File: config.mk
export PLATFORM = ihp-sg13g2
export DESIGN_NAME = mem_port_arbiter_flat
export DESIGN_NICKNAME = d
export VERILOG_FILES = /design/src/rtl/mem_port_arbiter_pkg.sv /design/src/rtl/mem_port_arbiter_if.sv /design/src/rtl/mem_port_arbiter_rr_pick2.sv /design/src/rtl/mem_port_arbiter.sv /design/src/flat_wrapper.sv
export SDC_FILE = /design/constraint.sdc
export NUM_CORES = 1
export LEC_CHECK = 0
export BUFFER_PORTS_ARGS = -buffer_cell sg13g2_buf_2
export CORE_AREA = 18 18 81 84
export CTS_CLUSTER_DIAMETER = 80
export CTS_CLUSTER_SIZE = 8
export DETAILED_ROUTE_END_ITERATION = 12
export DIE_AREA = 0 0 99 102
export MAX_ROUTING_LAYER = Metal4
export PLACE_DENSITY = 0.72
export SYNTH_ARGS = -nofsm -noshare
export SYNTH_HDL_FRONTEND = slang
export SYNTH_HIERARCHICAL = 1
export SYNTH_SLANG_ARGS = --single-unit
File: constraint.sdc
create_clock -name clock -period 1.5 [get_ports clock]
set_clock_uncertainty 0.1 [all_clocks]
set_input_delay 0.3 -clock clock [delete_from_list [all_inputs] [get_ports clock]]
set_output_delay 0.3 -clock clock [all_outputs]
set_load 0.1 [all_outputs]
File: src/rtl/mem_port_arbiter_pkg.sv
// Shared types and helpers for the two-port data-memory arbiter.
// Owner encoding is used by both the top level and the next-owner chooser.
package mem_port_arbiter_pkg;

  localparam int ADDR_W_DEF = 8;
  localparam int DATA_W_DEF = 8;

  typedef enum logic [1:0] {
    OWN_NONE = 2'd0,
    OWN_P0   = 2'd1,
    OWN_P1   = 2'd2
  } owner_e;

  function automatic logic [1:0] owner_to_gnt(input owner_e owner);
    logic [1:0] gnt;
    gnt = 2'b00;
    if (owner == OWN_P0) gnt = 2'b01;
    if (owner == OWN_P1) gnt = 2'b10;
    return gnt;
  endfunction

  function automatic owner_e port_to_owner(input logic port);
    return port ? OWN_P1 : OWN_P0;
  endfunction

endpackage

File: src/rtl/mem_port_arbiter_if.sv
// Requester-side and memory-side bundle for the arbiter.
// The slave modport is the arbiter's view; master is the requesters plus memory.
interface mem_port_arbiter_if #(
  parameter int ADDR_W = mem_port_arbiter_pkg::ADDR_W_DEF,
  parameter int DATA_W = mem_port_arbiter_pkg::DATA_W_DEF
);

  logic [1:0]        req;
  logic [1:0]        lock;
  logic [1:0]        we;
  logic [ADDR_W-1:0] addr0;
  logic [ADDR_W-1:0] addr1;
  logic [DATA_W-1:0] wdata0;
  logic [DATA_W-1:0] wdata1;
  logic [1:0]        gnt;
  logic [1:0]        rvalid;
  logic [DATA_W-1:0] rdata;
  logic [ADDR_W-1:0] mem_addr;
  logic [DATA_W-1:0] mem_wdata;
  logic              mem_wren;
  logic              mem_rden;
  logic [DATA_W-1:0] mem_q;

  modport slave (
    input  req, lock, we, addr0, addr1, wdata0, wdata1, mem_q,
    output gnt, rvalid, rdata, mem_addr, mem_wdata, mem_wren, mem_rden
  );

  modport master (
    output req, lock, we, addr0, addr1, wdata0, wdata1, mem_q,
    input  gnt, rvalid, rdata, mem_addr, mem_wdata, mem_wren, mem_rden
  );

endinterface

File: src/rtl/mem_port_arbiter_rr_pick2.sv
// Combinational next-owner chooser: locked owner retention with a hold cap,
// then round-robin between two requesters, then the single requester.
module rr_pick2
  import mem_port_arbiter_pkg::*;
#(
  parameter int MAX_HOLD = 4
) (
  input  logic [1:0] req,
  input  logic [1:0] lock,
  input  owner_e     owner,
  input  logic       last_served,
  input  logic [3:0] hold_cnt,
  output owner_e     next_owner
);

  localparam logic [3:0] HOLD_LIMIT = 4'(MAX_HOLD - 1);

  logic own_idx;
  logic other_idx;
  logic keep;

  always_comb begin
    own_idx    = (owner == OWN_P1);
    other_idx  = ~own_idx;
    keep       = 1'b0;
    next_owner = OWN_NONE;

    // The cap only bites while the other port is actually waiting.
    if (owner != OWN_NONE) begin
      keep = req[own_idx] & lock[own_idx] &
             ((hold_cnt < HOLD_LIMIT) | ~req[other_idx]);
    end

    if (keep) begin
      next_owner = owner;
    end else if (req == 2'b11) begin
      next_owner = port_to_owner(~last_served);
    end else if (req[0]) begin
      next_owner = OWN_P0;
    end else if (req[1]) begin
      next_owner = OWN_P1;
    end
  end

endmodule

File: src/rtl/mem_port_arbiter.sv
// Two-port arbiter for the single-port data memory: registered grant,
// combinational memory-side mux, and one-cycle read-valid return.
module mem_port_arbiter
  import mem_port_arbiter_pkg::*;
#(
  parameter int MAX_HOLD = 4
) (
  input logic               clock,
  input logic               reset,
  mem_port_arbiter_if.slave bus
);

  owner_e     owner_q;
  owner_e     owner_d;
  logic       last_served_q;
  logic       last_served_d;
  logic [3:0] hold_cnt_q;
  logic [3:0] hold_cnt_d;
  logic [1:0] rd_pend_q;
  logic [1:0] rd_pend_d;

  logic       own_idx;
  logic       access;
  logic       last_served_eff;
  owner_e     pick_owner;

  // An access this cycle counts as served now, so the tie-break already
  // sees it and two unlocked requesters alternate every cycle.
  always_comb begin
    own_idx         = (owner_q == OWN_P1);
    access          = (owner_q != OWN_NONE) & bus.req[own_idx];
    last_served_eff = access ? own_idx : last_served_q;
  end

  rr_pick2 #(
    .MAX_HOLD (MAX_HOLD)
  ) u_pick (
    .req         (bus.req),
    .lock        (bus.lock),
    .owner       (owner_q),
    .last_served (last_served_eff),
    .hold_cnt    (hold_cnt_q),
    .next_owner  (pick_owner)
  );

  always_comb begin
    owner_d       = pick_owner;
    last_served_d = last_served_eff;
    hold_cnt_d    = hold_cnt_q;
    rd_pend_d     = 2'b00;

    if ((pick_owner == OWN_NONE) || (pick_owner != owner_q)) begin
      hold_cnt_d = 4'd0;
    end else if (access && (hold_cnt_q != 4'hF)) begin
      hold_cnt_d = hold_cnt_q + 4'd1;
    end

    if (access && !bus.we[own_idx]) begin
      rd_pend_d[own_idx] = 1'b1;
    end
  end

  always_comb begin
    bus.gnt       = owner_to_gnt(owner_q);
    bus.rvalid    = rd_pend_q;
    bus.rdata     = bus.mem_q;
    bus.mem_addr  = '0;
    bus.mem_wdata = '0;
    bus.mem_wren  = 1'b0;
    bus.mem_rden  = 1'b0;

    if (owner_q != OWN_NONE) begin
      bus.mem_addr  = own_idx ? bus.addr1 : bus.addr0;
      bus.mem_wdata = own_idx ? bus.wdata1 : bus.wdata0;
      bus.mem_wren  = access & bus.we[own_idx];
      bus.mem_rden  = access & ~bus.we[own_idx];
    end
  end

  always_ff @(posedge clock or posedge reset) begin
    if (reset) begin
      owner_q       <= OWN_NONE;
      last_served_q <= 1'b1;
      hold_cnt_q    <= 4'd0;
      rd_pend_q     <= 2'b00;
    end else begin
      owner_q       <= owner_d;
      last_served_q <= last_served_d;
      hold_cnt_q    <= hold_cnt_d;
      rd_pend_q     <= rd_pend_d;
    end
  end

endmodule

File: src/flat_wrapper.sv
// flat-port wrapper written by rule: the top's interface ports become plain ports
module mem_port_arbiter_flat import mem_port_arbiter_pkg::*;
#(
  parameter int MAX_HOLD = 4
)
  (clock, reset, bus_req, bus_lock, bus_we, bus_addr0, bus_addr1, bus_wdata0, bus_wdata1, bus_mem_q, bus_gnt, bus_rvalid, bus_rdata, bus_mem_addr, bus_mem_wdata, bus_mem_wren, bus_mem_rden);
  mem_port_arbiter_if #(.ADDR_W(8), .DATA_W(8)) bus_i ();
  input logic clock;
  input logic reset;
  input wire logic [$bits(bus_i.req)-1:0] bus_req;
  input wire logic [$bits(bus_i.lock)-1:0] bus_lock;
  input wire logic [$bits(bus_i.we)-1:0] bus_we;
  input wire logic [$bits(bus_i.addr0)-1:0] bus_addr0;
  input wire logic [$bits(bus_i.addr1)-1:0] bus_addr1;
  input wire logic [$bits(bus_i.wdata0)-1:0] bus_wdata0;
  input wire logic [$bits(bus_i.wdata1)-1:0] bus_wdata1;
  input wire logic [$bits(bus_i.mem_q)-1:0] bus_mem_q;
  output wire logic [$bits(bus_i.gnt)-1:0] bus_gnt;
  output wire logic [$bits(bus_i.rvalid)-1:0] bus_rvalid;
  output wire logic [$bits(bus_i.rdata)-1:0] bus_rdata;
  output wire logic [$bits(bus_i.mem_addr)-1:0] bus_mem_addr;
  output wire logic [$bits(bus_i.mem_wdata)-1:0] bus_mem_wdata;
  output wire logic [$bits(bus_i.mem_wren)-1:0] bus_mem_wren;
  output wire logic [$bits(bus_i.mem_rden)-1:0] bus_mem_rden;
  assign bus_i.req = bus_req;
  assign bus_i.lock = bus_lock;
  assign bus_i.we = bus_we;
  assign bus_i.addr0 = bus_addr0;
  assign bus_i.addr1 = bus_addr1;
  assign bus_i.wdata0 = bus_wdata0;
  assign bus_i.wdata1 = bus_wdata1;
  assign bus_i.mem_q = bus_mem_q;
  assign bus_gnt = bus_i.gnt;
  assign bus_rvalid = bus_i.rvalid;
  assign bus_rdata = bus_i.rdata;
  assign bus_mem_addr = bus_i.mem_addr;
  assign bus_mem_wdata = bus_i.mem_wdata;
  assign bus_mem_wren = bus_i.mem_wren;
  assign bus_mem_rden = bus_i.mem_rden;
  mem_port_arbiter #(.MAX_HOLD(MAX_HOLD)) u_core (.clock(clock), .reset(reset), .bus(bus_i));
endmodule
Word level (Yosys, flattened, before mapping)
Cells that the tools add are included.
{"block": "word_totals", "register_bits": 9, "elab_cells": 59}
{"block": "classes", "n_addsub": 1, "n_lt_le_gt_ge": 4, "n_eq_ne": 5, "muxes": 28, "n_bitwise": 9, "reduce_logical": 8}
{"op": "$mux 8", "n": 4}
{"op": "$mux 1", "n": 14}
{"op": "$mux 2", "n": 7}
{"op": "$mux 4", "n": 2}
{"op": "$and 1x1->1", "n": 5}
{"op": "$add 4x1->4 const B", "n": 1}
{"op": "$eq 2x2->1 const B", "n": 2}
{"op": "$lt 1x2->1 const B", "n": 2}
{"op": "$lt 4x2->1 const B", "n": 1}
{"op": "$ne 4x4->1 const B", "n": 1}
{"op": "$reduce_bool 2->1", "n": 2}
{"op": "$logic_and 1x1->1", "n": 3}
{"op": "$not 1->1", "n": 3}
{"op": "$eq 2x1->1 const B", "n": 1}
{"op": "$logic_not 2->1", "n": 1}
{"op": "$ne 2x2->1", "n": 1}
{"op": "$demux 1 s1", "n": 1}
{"op": "$ge 1x1->1 const B", "n": 1}
{"op": "$logic_not 1->1", "n": 1}
{"op": "$logic_or 1x1->1", "n": 1}
{"op": "$or 1x1->1", "n": 1}

Longest topological paths before layout
Gate-level depths: netlist of the first run.
{"block": "depth", "ltp_word": 12, "ltp_mapped": 9, "mapped_depth_nobuf": 9}

Hierarchy
The synthesis of the first run kept the hierarchy.
{"mod": "mem_port_arbiter", "n_inst": 1, "cells_each": 94, "area_each_um2": 1175.1}
{"mod": "rr_pick2", "n_inst": 1, "cells_each": 14, "area_each_um2": 147.0}

Least setup slack after synthesis of the first run
No wires, ideal clock.
{"block": "synth_path", "path_type": "register to output", "startpoint": "register u_core.owner_q[0]", "endpoint": "output port bus_mem_wren", "arrival_time_ps": 1280, "required_time_ps": 1100, "slack_ps": -180, "stages_incl_launch_ff": 4, "n_path_buf": 2, "path_cell_list": "dfrbpq_1 buf_2 buf_1 o21ai_1"}
{"block": "synth_between", "elab_chain_len": 6}
{"item": "start, declared", "line_no": "mem_port_arbiter.sv:13", "text": "owner_e owner_q;"}
{"item": "start signal, assigned", "line_no": "mem_port_arbiter.sv:87", "text": "owner_q <= owner_d;"}
{"item": "$eq 2x2->1", "line_no": "mem_port_arbiter.sv:30", "text": "own_idx = (owner_q == OWN_P1);"}
{"item": "$mux 1 (not written as such) (2 in a row)", "line_no": "mem_port_arbiter.sv:31", "text": "access = (owner_q != OWN_NONE) & bus.req[own_idx];"}
{"item": "$and 1x1->1", "line_no": "mem_port_arbiter.sv:31"}
{"item": "$and 1x1->1", "line_no": "mem_port_arbiter.sv:75", "text": "bus.mem_wren = access & bus.we[own_idx];"}
{"item": "$mux 1 (*)", "line_no": "mem_port_arbiter.sv:72", "text": "if (owner_q != OWN_NONE) begin"}
{"item": "end, declared", "line_no": "flat_wrapper.sv:23", "text": "output wire logic [$bits(bus_i.mem_wren)-1:0] bus_mem_wren;"}
Mark *: on every way between the ends. The rest lies on a longest branch, timed or not. The select of a mux whose other input is x is not followed.

Worst setup path in the final report of the first run
{"block": "layout_path", "startpoint": "register u_core.owner_q[0]", "endpoint": "output port bus_mem_addr[0]"}
{"block": "layout_between", "elab_chain_len": 3}
{"item": "$eq 2x2->1", "line_no": "mem_port_arbiter.sv:30"}
{"item": "$mux 8", "line_no": "mem_port_arbiter.sv:73", "text": "bus.mem_addr = own_idx ? bus.addr1 : bus.addr0;"}
{"item": "$mux 8 (*)", "line_no": "mem_port_arbiter.sv:72"}
{"item": "end, declared", "line_no": "flat_wrapper.sv:21", "text": "output wire logic [$bits(bus_i.mem_addr)-1:0] bus_mem_addr;"}
Mark *: on every way between the ends. The rest lies on a longest branch, timed or not.

==> results of run 1 <==
==> worst paths after layout <==
kind	to	slack (ns)	depth (start not counted)
min in group asynchronous	u_core/bus.rvalid[0]	0.25	2
hold reg to reg	u_core/last_served_q	0.22	2
setup reg to reg	u_core/hold_cnt_q[0]	0.19	9
hold / removal	u_core/bus.rvalid[0]	0.18	2
max in group asynchronous	u_core/hold_cnt_q[2]	0.77	3
setup / recovery	bus_mem_addr[0]	0.09	5
==> metal layers <==
layer	vias to the layer above	share of wire	track usage
Metal3	18	0.28	0.0569
Metal2	425	0.70	0.187
Metal1	484	-	-
Metal4	0	0.019	0
Metal5	-	0	-
==> power by group <==
| part | switching, W | internal [W] |
|---|---|---|
| registers | 0.0000237 | 0.000369 |
| logic | 0.000634 | 0.000320 |
| clock network | 0.0000494 | 0.0000416 |
==> cells in the mapped netlist (2+ instances only) <==
cell,count,area (um^2)
sg13g2_nor2_1,2,14.5
sg13g2_nor3_1,2,18.1
sg13g2_dfrbpq_1,9,441
sg13g2_a22oi_1,17,184
sg13g2_buf_1,10,72.6
sg13g2_nand3_1,4,36.3
sg13g2_inv_1,22,120
sg13g2_a21oi_2,2,29.0
sg13g2_o21ai_1,2,18.1
sg13g2_and2_1,5,45.4
sg13g2_mux2_1,2,36.3
sg13g2_nor2b_1,4,36.3
sg13g2_nand2_1,8,58.1
sg13g2_a21o_1,3,38.1
sg13g2_a21oi_1,3,27.2
sg13g2_buf_2,3,27.2
sg13g2_a221oi_1,3,43.5
==> flip-flops by register name (all words and copies together), names as in the netlist <==
signal	count
u_core/hold_cnt_q	4
u_core/bus.rvalid	2
u_core/owner_q	2
u_core/last_served_q	1
==> kinds of logic (layout without fill, tap and decap cells) <==
family | Yosys count | after routing | synth area share
compound gates | 30 | 30 | 0.258
xor+xnor | 1 | 1 | 0.0110
buf+inv | 36 | 97 | 0.172
mux | 2 | 2 | 0.0274
flops | 9 | 9 | 0.333
simple gates | 30 | 30 | 0.199
==> cells in the final DEF, fill, tap and decap left out <==
cell type,netlist,routed
sg13g2_dfrbpq_1,9,7
sg13g2_nor2b_1,4,3
sg13g2_a21oi_1,3,3
sg13g2_and2_1,5,5
sg13g2_buf_1,10,5
sg13g2_xnor2_1,1,1
sg13g2_buf_8,0,12
sg13g2_and3_1,1,1
sg13g2_buf_16,0,1
sg13g2_nand2_1,8,8
sg13g2_or2_1,1,1
sg13g2_inv_1,22,23
sg13g2_nand3b_1,1,1
sg13g2_inv_2,1,1
sg13g2_nand4_1,1,1
sg13g2_nand3_1,4,4
sg13g2_mux2_1,2,2
sg13g2_nor2_1,2,2
sg13g2_a22oi_1,17,17
sg13g2_a21o_1,3,3
sg13g2_buf_2,3,53
sg13g2_a221oi_1,3,3
sg13g2_dfrbpq_2,0,2
sg13g2_a21oi_2,2,2
sg13g2_nor2b_2,0,1
sg13g2_o21ai_1,2,2
sg13g2_nand2b_1,1,1
sg13g2_buf_4,0,2
sg13g2_nor3_1,2,2
==> layout make-up <==
type                       instances  area (um^2)
clock buffer                       3         27.2
inverter                          23          127
multi-input combinational         63          659
clock inverter                     1         5.44
fill                             244         1900
sequential                         9          445
timing repair buffer              70          847
==> stage by stage <==
step                cell area, um^2  utilization  total power [W]
global placement               2050        0.512          0.00132
CTS                            2090        0.522          0.00143
floorplan                      1360            -          0.00108
detailed placement             2050        0.512          0.00134
finish                         2110        0.526          0.00144
global route                   2110        0.526          0.00149
==> out/summary.log, run 1 <==
[status] status finished, final reports clean
[sta] worst setup margin 0.0911 ns
[sta] Post-Route Hold Slack 0.177 ns
[drt] number of remaining DRC errors 0
[worst_setup_path] count of buffering cells on the critical path with inverters included 4
[layout] synthesis-to-finish area growth 59.5%
[clock_network] post-cts sizing count 2
[drt] Metal2 layer wirelength in the final routing 2.89 mm
[die] placement row count 17
[die] number of I/O pins 78
[clock_network] post-CTS setup repair buffer count 0
[clock_network] total clock buffers created by CTS 3
[global_routing] initial antenna violation count 0
[hold_path] worst hold path type in -> reg
[worst_setup_path] critical path, cell by cell buf_1 > buf_2 > a22oi_1 > inv_1 > buf_2
[worst_setup_path] max incr delay on CP 0.24 ns
[sta] transition time of the tightest slew-check pin 0.222 ns
[yosys] flops & latches, synth 9
[clock_network] clock tree from TritonCTS built
[global_routing] pin count of the biggest net entering global routing 9
[yosys] Synthesis Warnings 5
[sta] Final setup viols 0
[die] Die Height 102 um
[sta] Tcrit/Tclk final 0.939
[worst_setup_path] WP data arrival 1.01 ns
[sta] max-fanout violation count 0
[worst_setup_path] most frequent cell on the critical path sg13g2_buf_2
[layout] Ant. Diodes 0
[worst_setup_path] Top Family by Delay on Critical Path buffers and inverters
[die] Die Outline Area 10,100 um^2
[layout] fraction of final layout cells with drive strength greater than 1 0.438
[yosys] Avg Inst Size Synth 12.2 um^2
[placed_design] dpl ws 0.00473 ns
[worst_setup_path] Critical Path Slowest Stage Cell sg13g2_dfrbpq_2
[worst_setup_path] worst r2r src u_core/owner_q[1]
[yosys] combined area of all synthesized cells 1320 um^2
[global_routing] vias in the first global route 903
[global_routing] global router's overall resource usage 0.0792
[hold_path] source of the worst hold timing path bus_we[0]
[flow_run] Max Cap Violations 0
[clock_network] clock network latency to the later pin of the worst-skew pair 0.16 ns
[global_routing] total congestion overflow 0
[drt] number of nets with antenna violations after detailed routing 0
[sta] total count of max-transition violations in the final report 0
[yosys] portion of the post-synthesis area used by sequential elements 0.333
[drt] iteration count of the initial detailed-routing pass 4
[drt] DR vias 927
[worst_setup_path] Worst Path Required 1.10 ns
[worst_setup_path] CP Capture Type output port
[yosys] Post-synth top flop sg13g2_dfrbpq_1
[worst_setup_path] CP Class reg -> out
[placed_design] Final GP Congestion 0.569
[sta] worst slew margin relative to its limit 0.911
[sta] final hold violation count 0
[die] initial core utilization 0.330
[power_and_ir_drop] Static Leak 136 nW
[clock_network] number of levels the H-tree was split into 1
[worst_setup_path] Worst Setup SP u_core/owner_q[0]
[placed_design] HPWL Detailed 3.69 mm
[worst_setup_path] CP Max Fanout 7
[placed_design] post-placement cell count 165
[layout] Post-Layout Cell Count 169
[sta] sum of negative setup slack 0 ns
[sta] minimum clock period after layout 1.41 ns
[layout] final layout net count 218
[drt] total wirelength of the detailed-routed design 4.16 mm
[die] Core Box Area 4010 um^2
[die] width of the die 99 um
[yosys] distinct cell type count after synthesis 24
[drt] Iteration-0 DRC Markers 47
[drt] Metal4 WL post-DR 80 um
[clock_network] Num Clock Sinks 9
[clock_network] clock root buffer sg13g2_buf_2
[sta] Max Freq 0.710 GHz
[clock_network] number of hold buffers added after cts 0
[yosys] Post-Synthesis Cells 108
[power_and_ir_drop] largest voltage drop on the vdd net 17,700 uV
[clock_network] number of buffers between clock root and the deepest sink 2
[yosys] total nets after synthesis 156
[sta] unrepaired setup endpoints after global routing false
[power_and_ir_drop] total power per unit cell area 681 nW/um^2
[drt] routed length on Metal3 1.18 mm
[worst_setup_path] startpoint types register
[drt] vias per inst 5.49
[global_routing] first-pass GRT wire length 6.23 mm
[placed_design] number of buffer cells added on primary ports 61
[clock_network] Reg clk slew, reported paths 0.05 ns
[drt] Routed WL per cell 24.6 um
[die] Well Taps 0
No activity file was read; power rests on OpenSTA's default activity.
==> inputs of run 2 (changes only) <==
CORE_AREA = 22 22 85 88   (was 18 18 81 84)
DIE_AREA = 0 0 107 110   (was 0 0 99 102)
==> run 2 against run 1 <==
Worst setup slack worse by 0.021 ns. Combinational power grew 31%. Cell area grew 21%. Non-clock buffer count up 2. Via count grew 2.6%. Largest power group unchanged. Power increased by 20%. Critical endpoint is now bus_mem_wdata[6]. Register-to-register slack got worse by 0.10 ns. Core utilization grew 11 points. Flip-flop and latch count stayed put. Highest routed layer unchanged. Hold slack improved by 0.0036 ns. Die area is 17% higher. Critical path type unchanged.
==> out/summary.log, run 2 (same netlist as run 1, synthesis figures left out) <==
[status] status finished, final reports clean
[worst_setup_path] CP Max Fanout 8 [+1]
[drt] Routed WL per cell 27.2 um [+11%]
[drt] routed length on Metal3 1.25 mm [+5.6%]
[layout] fraction of final layout cells with drive strength greater than 1 0.427 [-0.0110]
[clock_network] Reg clk slew, reported paths 0.06 ns [about the same]
[global_routing] Metal3 Usage GRT 0.0519 [-0.00495]
[die] Die Height 110 um [+7.8%]
[global_routing] initial antenna violation count 0 [unchanged]
[hold_path] worst hold path type in -> reg
[placed_design] number of buffer cells added on primary ports 61 [unchanged]
[power_and_ir_drop] largest voltage drop on the vdd net 9010 uV [-49%]
[sta] minimum clock period after layout 1.43 ns [+0.0206 ns]
[sta] Max Freq 0.700 GHz [-1.4%]
[placed_design] Final GP Congestion 0.600 [+5.4%]
[global_routing] vias in the first global route 884 [-2.1%]
[clock_network] clock network latency to the later pin of the worst-skew pair 0.16 ns [about the same]
[worst_setup_path] CP Class reg -> out
[sta] worst setup margin 0.0705 ns [-0.0206 ns]
[worst_setup_path] Critical Path End bus_mem_wdata[6]
[clock_network] Num Clock Sinks 9 [unchanged]
[drt] total wirelength of the detailed-routed design 4.66 mm [+12%]
[global_routing] global router's overall resource usage 0.0763 [-0.00291]
[die] number of I/O pins 78 [unchanged]
[placed_design] HPWL Detailed 4.09 mm [+11%]
[drt] number of remaining DRC errors 0 [unchanged]
[power_and_ir_drop] total power per unit cell area 676 nW/um^2 [-0.74%]
[drt] number of nets with antenna violations after detailed routing 0 [unchanged]
[worst_setup_path] count of buffering cells on the critical path with inverters included 3 [-1]
[layout] leading cell type in the layout, fill and taps excluded sg13g2_buf_2
[sta] worst slew margin relative to its limit 0.910 [-0.00133]
[die] Well Taps 0 [unchanged]
[die] placement row count 17 [unchanged]
[global_routing] first-pass GRT wire length 6.72 mm [+8.0%]
[worst_setup_path] worst r2r src u_core/owner_q[0]
[global_routing] Metal2 track demand over resource 0.183 [-0.00323]
[layout] number of flip-flops under the largest register name 4 [unchanged]
[layout] final layout net count 220 [+0.92%]
[sta] final hold violation count 0 [unchanged]
[clock_network] number of buffers between clock root and the deepest sink 2 [unchanged]
[layout] Ant. Diodes 0 [unchanged]
[drt] Metal2 layer wirelength in the final routing 3.28 mm [+13%]
[worst_setup_path] depth of the most critical reg-to-reg path 9 [unchanged]
[clock_network] clock tree from TritonCTS built
[drt] iteration count of the initial detailed-routing pass 4 [unchanged]
[power_and_ir_drop] power after layout 0.00173 W [+20%]
[clock_network] number of levels the H-tree was split into 1 [unchanged]
[die] Die Outline Area 11,800 um^2 [+17%]
[global_routing] most used routing layer Metal2
[flow_run] Max Cap Violations 0 [unchanged]
[drt] Iteration-0 DRC Markers 41 [-13%]
[worst_setup_path] Top Family by Delay on Critical Path buffers and inverters
[sta] max-fanout violation count 0 [unchanged]
[power_and_ir_drop] Static Leak 125 nW [-7.9%]
[global_routing] total congestion overflow 0 [unchanged]
[worst_setup_path] CP Capture Type output port
[global_routing] Metal4 capacity usage during global routing 0.000408 [+0.000408]
[layout] top register by number of flip-flops u_core/hold_cnt_q
[drt] vias per inst 5.56 [+1.4%]
[clock_network] number of hold buffers added after cts 0 [unchanged]
[worst_setup_path] startpoint types register
[worst_setup_path] WP data arrival 1.03 ns [+0.02 ns]
[clock_network] clock root buffer sg13g2_buf_2
[worst_setup_path] Critical Path Slowest Stage Cell sg13g2_dfrbpq_2
[drt] Metal4 WL post-DR 129 um [+61%]
[worst_setup_path] max incr delay on CP 0.24 ns [about the same]
[layout] synthesis-to-finish area growth 93.1%
[worst_setup_path] Worst Setup SP u_core/owner_q[1]
[drt] DR vias 951 [+2.6%]
[clock_network] total clock buffers created by CTS 3 [unchanged]
[die] Core Box Area 4040 um^2 [+0.77%]
[layout] top library cells by usage in the layout, fill and taps aside 49 x sg13g2_buf_2, 23 x sg13g2_inv_1, 18 x sg13g2_buf_16
[worst_setup_path] Worst Path Required 1.10 ns [about the same]
[worst_setup_path] critical path, cell by cell nor2b_2 > buf_2 > a22oi_1 > inv_1 > buf_16
[worst_setup_path] terminus of the critical flop-to-flop path u_core/hold_cnt_q[1]
[worst_setup_path] flop-to-flop setup slack 0.09 ns [-0.10 ns]
[sta] transition time of the tightest slew-check pin 0.226 ns [+0.00333 ns]
[sta] total count of max-transition violations in the final report 0 [unchanged]
[placed_design] dpl ws -0.0495 ns [-0.0542 ns]
[sta] Final setup viols 0 [unchanged]
[die] initial core utilization 0.327 [-0.00252]
[global_routing] pin count of the biggest net entering global routing 9 [unchanged]
[sta] Tcrit/Tclk final 0.953 [+0.0138]
[die] width of the die 107 um [+8.1%]
[worst_setup_path] number of logic stages on the critical path including buffering 5 [unchanged]
run 2: cell count changes in the layout (fill, tap and decap cells not counted), sizes merged:
cell  delta
buf      +2
run 2: area by class of cell:
class	count	area, um^2
Timing Repair Buffer	72	1290
Inverter	23	127
Sequential cell	9	445
Clock inverter	1	5.44
Fill cell	209	1490
Multi-Input combinational cell	63	659
Clock buffer	3	27.2
run 2: report_power, final:
part            total, W  internal (W)  switching [W]
logic            0.00125      0.000550       0.000695
registers       0.000391      0.000369      0.0000221
clock network  0.0000915     0.0000416      0.0000497
total            0.00173      0.000961       0.000767
run 2: stage by stage:
step,hold WS [ns],TNS [ns],cells,cell area [um^2],utilization
final,0.181,0,171,2550,0.632
after global routing,0.187,-0.0273,171,2550,0.632
after CTS,0.183,0,168,2530,0.626
after detailed placement,0.224,-0.139,164,2490,0.616
after global placement,0.203,0,164,2490,0.616
after floorplan,0.173,-0.0710,108,1360,-
run 2: repair_timing:
| item | 4_1_cts | 5_1_grt |
|---|---|---|
| gates resized for setup | 3 | 2 |
| setup buffers | 0 | 3 |
| pin swaps | 0 | 1 |
| endpoints found under the hold margin | 0 | 0 |
| setup endpoints to repair | 15 | 17 |
run 2: worst min path at each step:
stage	start	endpoint	slack, ns	cells after the start
after global routing	bus_we[0]	u_core/bus.rvalid[0]	0.19	2
final	bus_we[0]	u_core/bus.rvalid[0]	0.18	2
after global placement	u_core/last_served_q	u_core/last_served_q	0.20	2
after detailed placement	u_core/last_served_q	u_core/last_served_q	0.22	2
after floorplan	u_core/last_served_q	u_core/last_served_q	0.17	2
after CTS	bus_we[0]	u_core/bus.rvalid[0]	0.18	2
run 2: per-layer routing:
layer   vias up  share of wire
Metal5        -              0
Metal4        0          0.028
Metal3       30           0.27
Metal2      433           0.70
Metal1      488              -
==> inputs of run 3 (changes only) <==
CORE_AREA = 25 25 88 91   (was 22 22 85 88)
CTS_BUF_LIST = sg13g2_buf_2   (was default)
DIE_AREA = 0 0 113 116   (was 0 0 107 110)
==> run 3 against run 2 <==
First-iteration DRC count grew 37%. Global-route usage fell by 0.080 points. Critical path depth did not move. Worst setup slack improved by 0.020 ns.
==> out/summary.log, run 3 (same netlist as run 1, synthesis figures left out) <==
[clock_network] total clock buffers created by CTS 3 [unchanged]
[hold_path] worst hold path type in -> reg
[layout] leading cell type in the layout, fill and taps excluded sg13g2_buf_2
[power_and_ir_drop] largest voltage drop on the vdd net 5050 uV [-44%]
[worst_setup_path] count of buffering cells on the critical path with inverters included 3 [unchanged]
[layout] synthesis-to-finish area growth 94.9%
[sta] worst slew margin relative to its limit 0.907 [-0.00335]
[drt] number of remaining DRC errors 0 [unchanged]
[placed_design] HPWL Detailed 4.80 mm [+17%]
[status] status finished, final reports clean
[global_routing] total congestion overflow 0 [unchanged]
[global_routing] vias in the first global route 946 [+7.0%]
[sta] unrepaired setup endpoints after global routing true
[layout] final layout net count 217 [-1.4%]
[worst_setup_path] Critical Path Slowest Stage Cell sg13g2_dfrbpq_2
[clock_network] clock tree from TritonCTS built
[die] number of I/O pins 78 [unchanged]
[drt] number of nets with antenna violations after detailed routing 0 [unchanged]
[global_routing] most used routing layer Metal2
[worst_setup_path] startpoint types register
[clock_network] number of hold buffers added after cts 0 [unchanged]
[die] placement row count 17 [unchanged]
[power_and_ir_drop] Static Leak 124 nW [-1.2%]
[global_routing] pin count of the biggest net entering global routing 9 [unchanged]
[drt] DR vias 962 [+1.2%]
[layout] top library cells by usage in the layout, fill and taps aside 49 x sg13g2_buf_2, 23 x sg13g2_inv_1, 19 x sg13g2_buf_16
[drt] Metal2 layer wirelength in the final routing 3.66 mm [+12%]
[drt] Routed WL per cell 31.5 um [+16%]
[worst_setup_path] Top Family by Delay on Critical Path buffers and inverters
[global_routing] global router's overall resource usage 0.0755 [-0.000796]
[clock_network] clock network latency to the later pin of the worst-skew pair 0.16 ns [about the same]
[placed_design] number of buffer cells added on primary ports 61 [unchanged]
[clock_network] Reg clk slew, reported paths 0.05 ns [about the same]
[drt] routed length on Metal3 1.39 mm [+12%]
[layout] Ant. Diodes 0 [unchanged]
[global_routing] Metal2 track demand over resource 0.173 [-0.0104]
[worst_setup_path] CP Capture Type output port
[die] initial core utilization 0.330 [+0.00252]
[sta] Tcrit/Tclk final 0.940 [-0.0135]
[die] width of the die 113 um [+5.6%]
[worst_setup_path] Worst Path Required 1.10 ns [about the same]
[sta] minimum clock period after layout 1.41 ns [-0.0202 ns]
[worst_setup_path] max incr delay on CP 0.24 ns [about the same]
[sta] total count of max-transition violations in the final report 0 [unchanged]
[global_routing] initial antenna violation count 0 [unchanged]
[sta] Final setup viols 0 [unchanged]
[hold_path] source of the worst hold timing path bus_we[0]
[worst_setup_path] worst r2r src u_core/last_served_q
[flow_run] Max Cap Violations 0 [unchanged]
[global_routing] Metal3 Usage GRT 0.0546 [+0.00268]
[die] Die Outline Area 13,100 um^2 [+11%]
[sta] sum of negative setup slack 0 ns [unchanged]
[worst_setup_path] WP data arrival 1.01 ns [-0.02 ns]
[sta] transition time of the tightest slew-check pin 0.234 ns [+0.00839 ns]
[clock_network] number of buffers between clock root and the deepest sink 2 [unchanged]
[worst_setup_path] critical path, cell by cell nor2b_2 > buf_2 > a22oi_1 > inv_1 > buf_16
[layout] fraction of final layout cells with drive strength greater than 1 0.446 [+0.0195]
[worst_setup_path] Worst Setup SP u_core/owner_q[1]
[worst_setup_path] CP Class reg -> out
[drt] Metal4 WL post-DR 237 um [+84%]
[power_and_ir_drop] total power per unit cell area 679 nW/um^2 [+0.44%]
[layout] number of flip-flops under the largest register name 4 [unchanged]
[sta] Max Freq 0.710 GHz [+1.4%]
[clock_network] Num Clock Sinks 9 [unchanged]
[die] Core Box Area 4010 um^2 [-0.76%]
[global_routing] first-pass GRT wire length 7.52 mm [+12%]
[worst_setup_path] CP Max Fanout 8 [unchanged]
[drt] iteration count of the initial detailed-routing pass 4 [unchanged]
[clock_network] number of levels the H-tree was split into 1 [unchanged]
[clock_network] clock root buffer sg13g2_buf_2
[placed_design] dpl ws -0.00964 ns [+0.0398 ns]
[die] Well Taps 0 [unchanged]
[layout] top register by number of flip-flops u_core/hold_cnt_q
[global_routing] Metal4 capacity usage during global routing 0.00422 [+0.00381]
[sta] final hold violation count 0 [unchanged]
[die] Die Height 116 um [+5.5%]
[drt] Iteration-0 DRC Markers 56 [+37%]
[layout] filler cell count 204 [-2.4%]
[drt] total wirelength of the detailed-routed design 5.29 mm [+14%]
[placed_design] Final GP Congestion 0.623 [+3.7%]
[drt] vias per inst 5.73 [+3.0%]
[sta] Post-Route Hold Slack 0.176 ns [-0.00477 ns]
[sta] max-fanout violation count 0 [unchanged]
[sta] worst setup margin 0.0907 ns [+0.0202 ns]
-- run 3: worst paths after layout --
| check | depth (start not counted) | end | slack (ns) |
|---|---|---|---|
| min in group asynchronous | 2 | u_core/bus.rvalid[1] | 0.25 |
| worst max register to register | 8 | u_core/hold_cnt_q[2] | 0.15 |
| worst max-delay path | 5 | bus_mem_wdata[7] | 0.09 |
| max in group asynchronous | 3 | u_core/hold_cnt_q[2] | 0.77 |
| worst min-delay path | 2 | u_core/bus.rvalid[0] | 0.18 |
| worst min register to register | 2 | u_core/last_served_q | 0.23 |
-- run 3: cell type report --
cell class	count	area, um^2	share of cell area
sequential	9	445	0.172
inverter	23	127	0.0493
clock inverter	1	5.44	0.00211
clock buffer	3	27.2	0.0106
multi-input combinational	63	659	0.255
timing repair buffer	69	1320	0.510
-- run 3: metal layers --
layer | share of wire | up-vias
Metal5 | 0 | -
Metal4 | 0.045 | 0
Metal3 | 0.26 | 39
Metal2 | 0.69 | 441
Metal1 | - | 482
-- run 3: per-stage QoR --
stage               utilization  cell area, um^2  instances  power [W]
floorplan                     -             1360        108    0.00108
global placement          0.630             2530        164    0.00163
detailed placement        0.630             2530        164    0.00165
CTS                       0.640             2570        168    0.00174
global route              0.643             2580        168    0.00180
finish                    0.643             2580        168    0.00175
-- run 3: repair_timing --
action,in CTS,in global routing
setup buffers,0,0
cloned,0,0
hold endpoints to repair,0,0
resized for setup,4,4
endpoints found under the setup margin,15,19
-- run 3: power by group --
part	switching (W)	internal (W)
Combinational	0.000694	0.000568
Clock	0.0000512	0.0000417
Sequential	0.0000269	0.000369
-- run 3: worst register-to-register path, delay by kind of cell (launching register included) --
kind                      cells  stage delay [ns]
DFF                           1             0.20
muxes                         1             0.12
AOI/OAI and AO/OA             3             0.40
xor gates and xnor gates      1             0.10
and+or+nand+nor               3             0.29
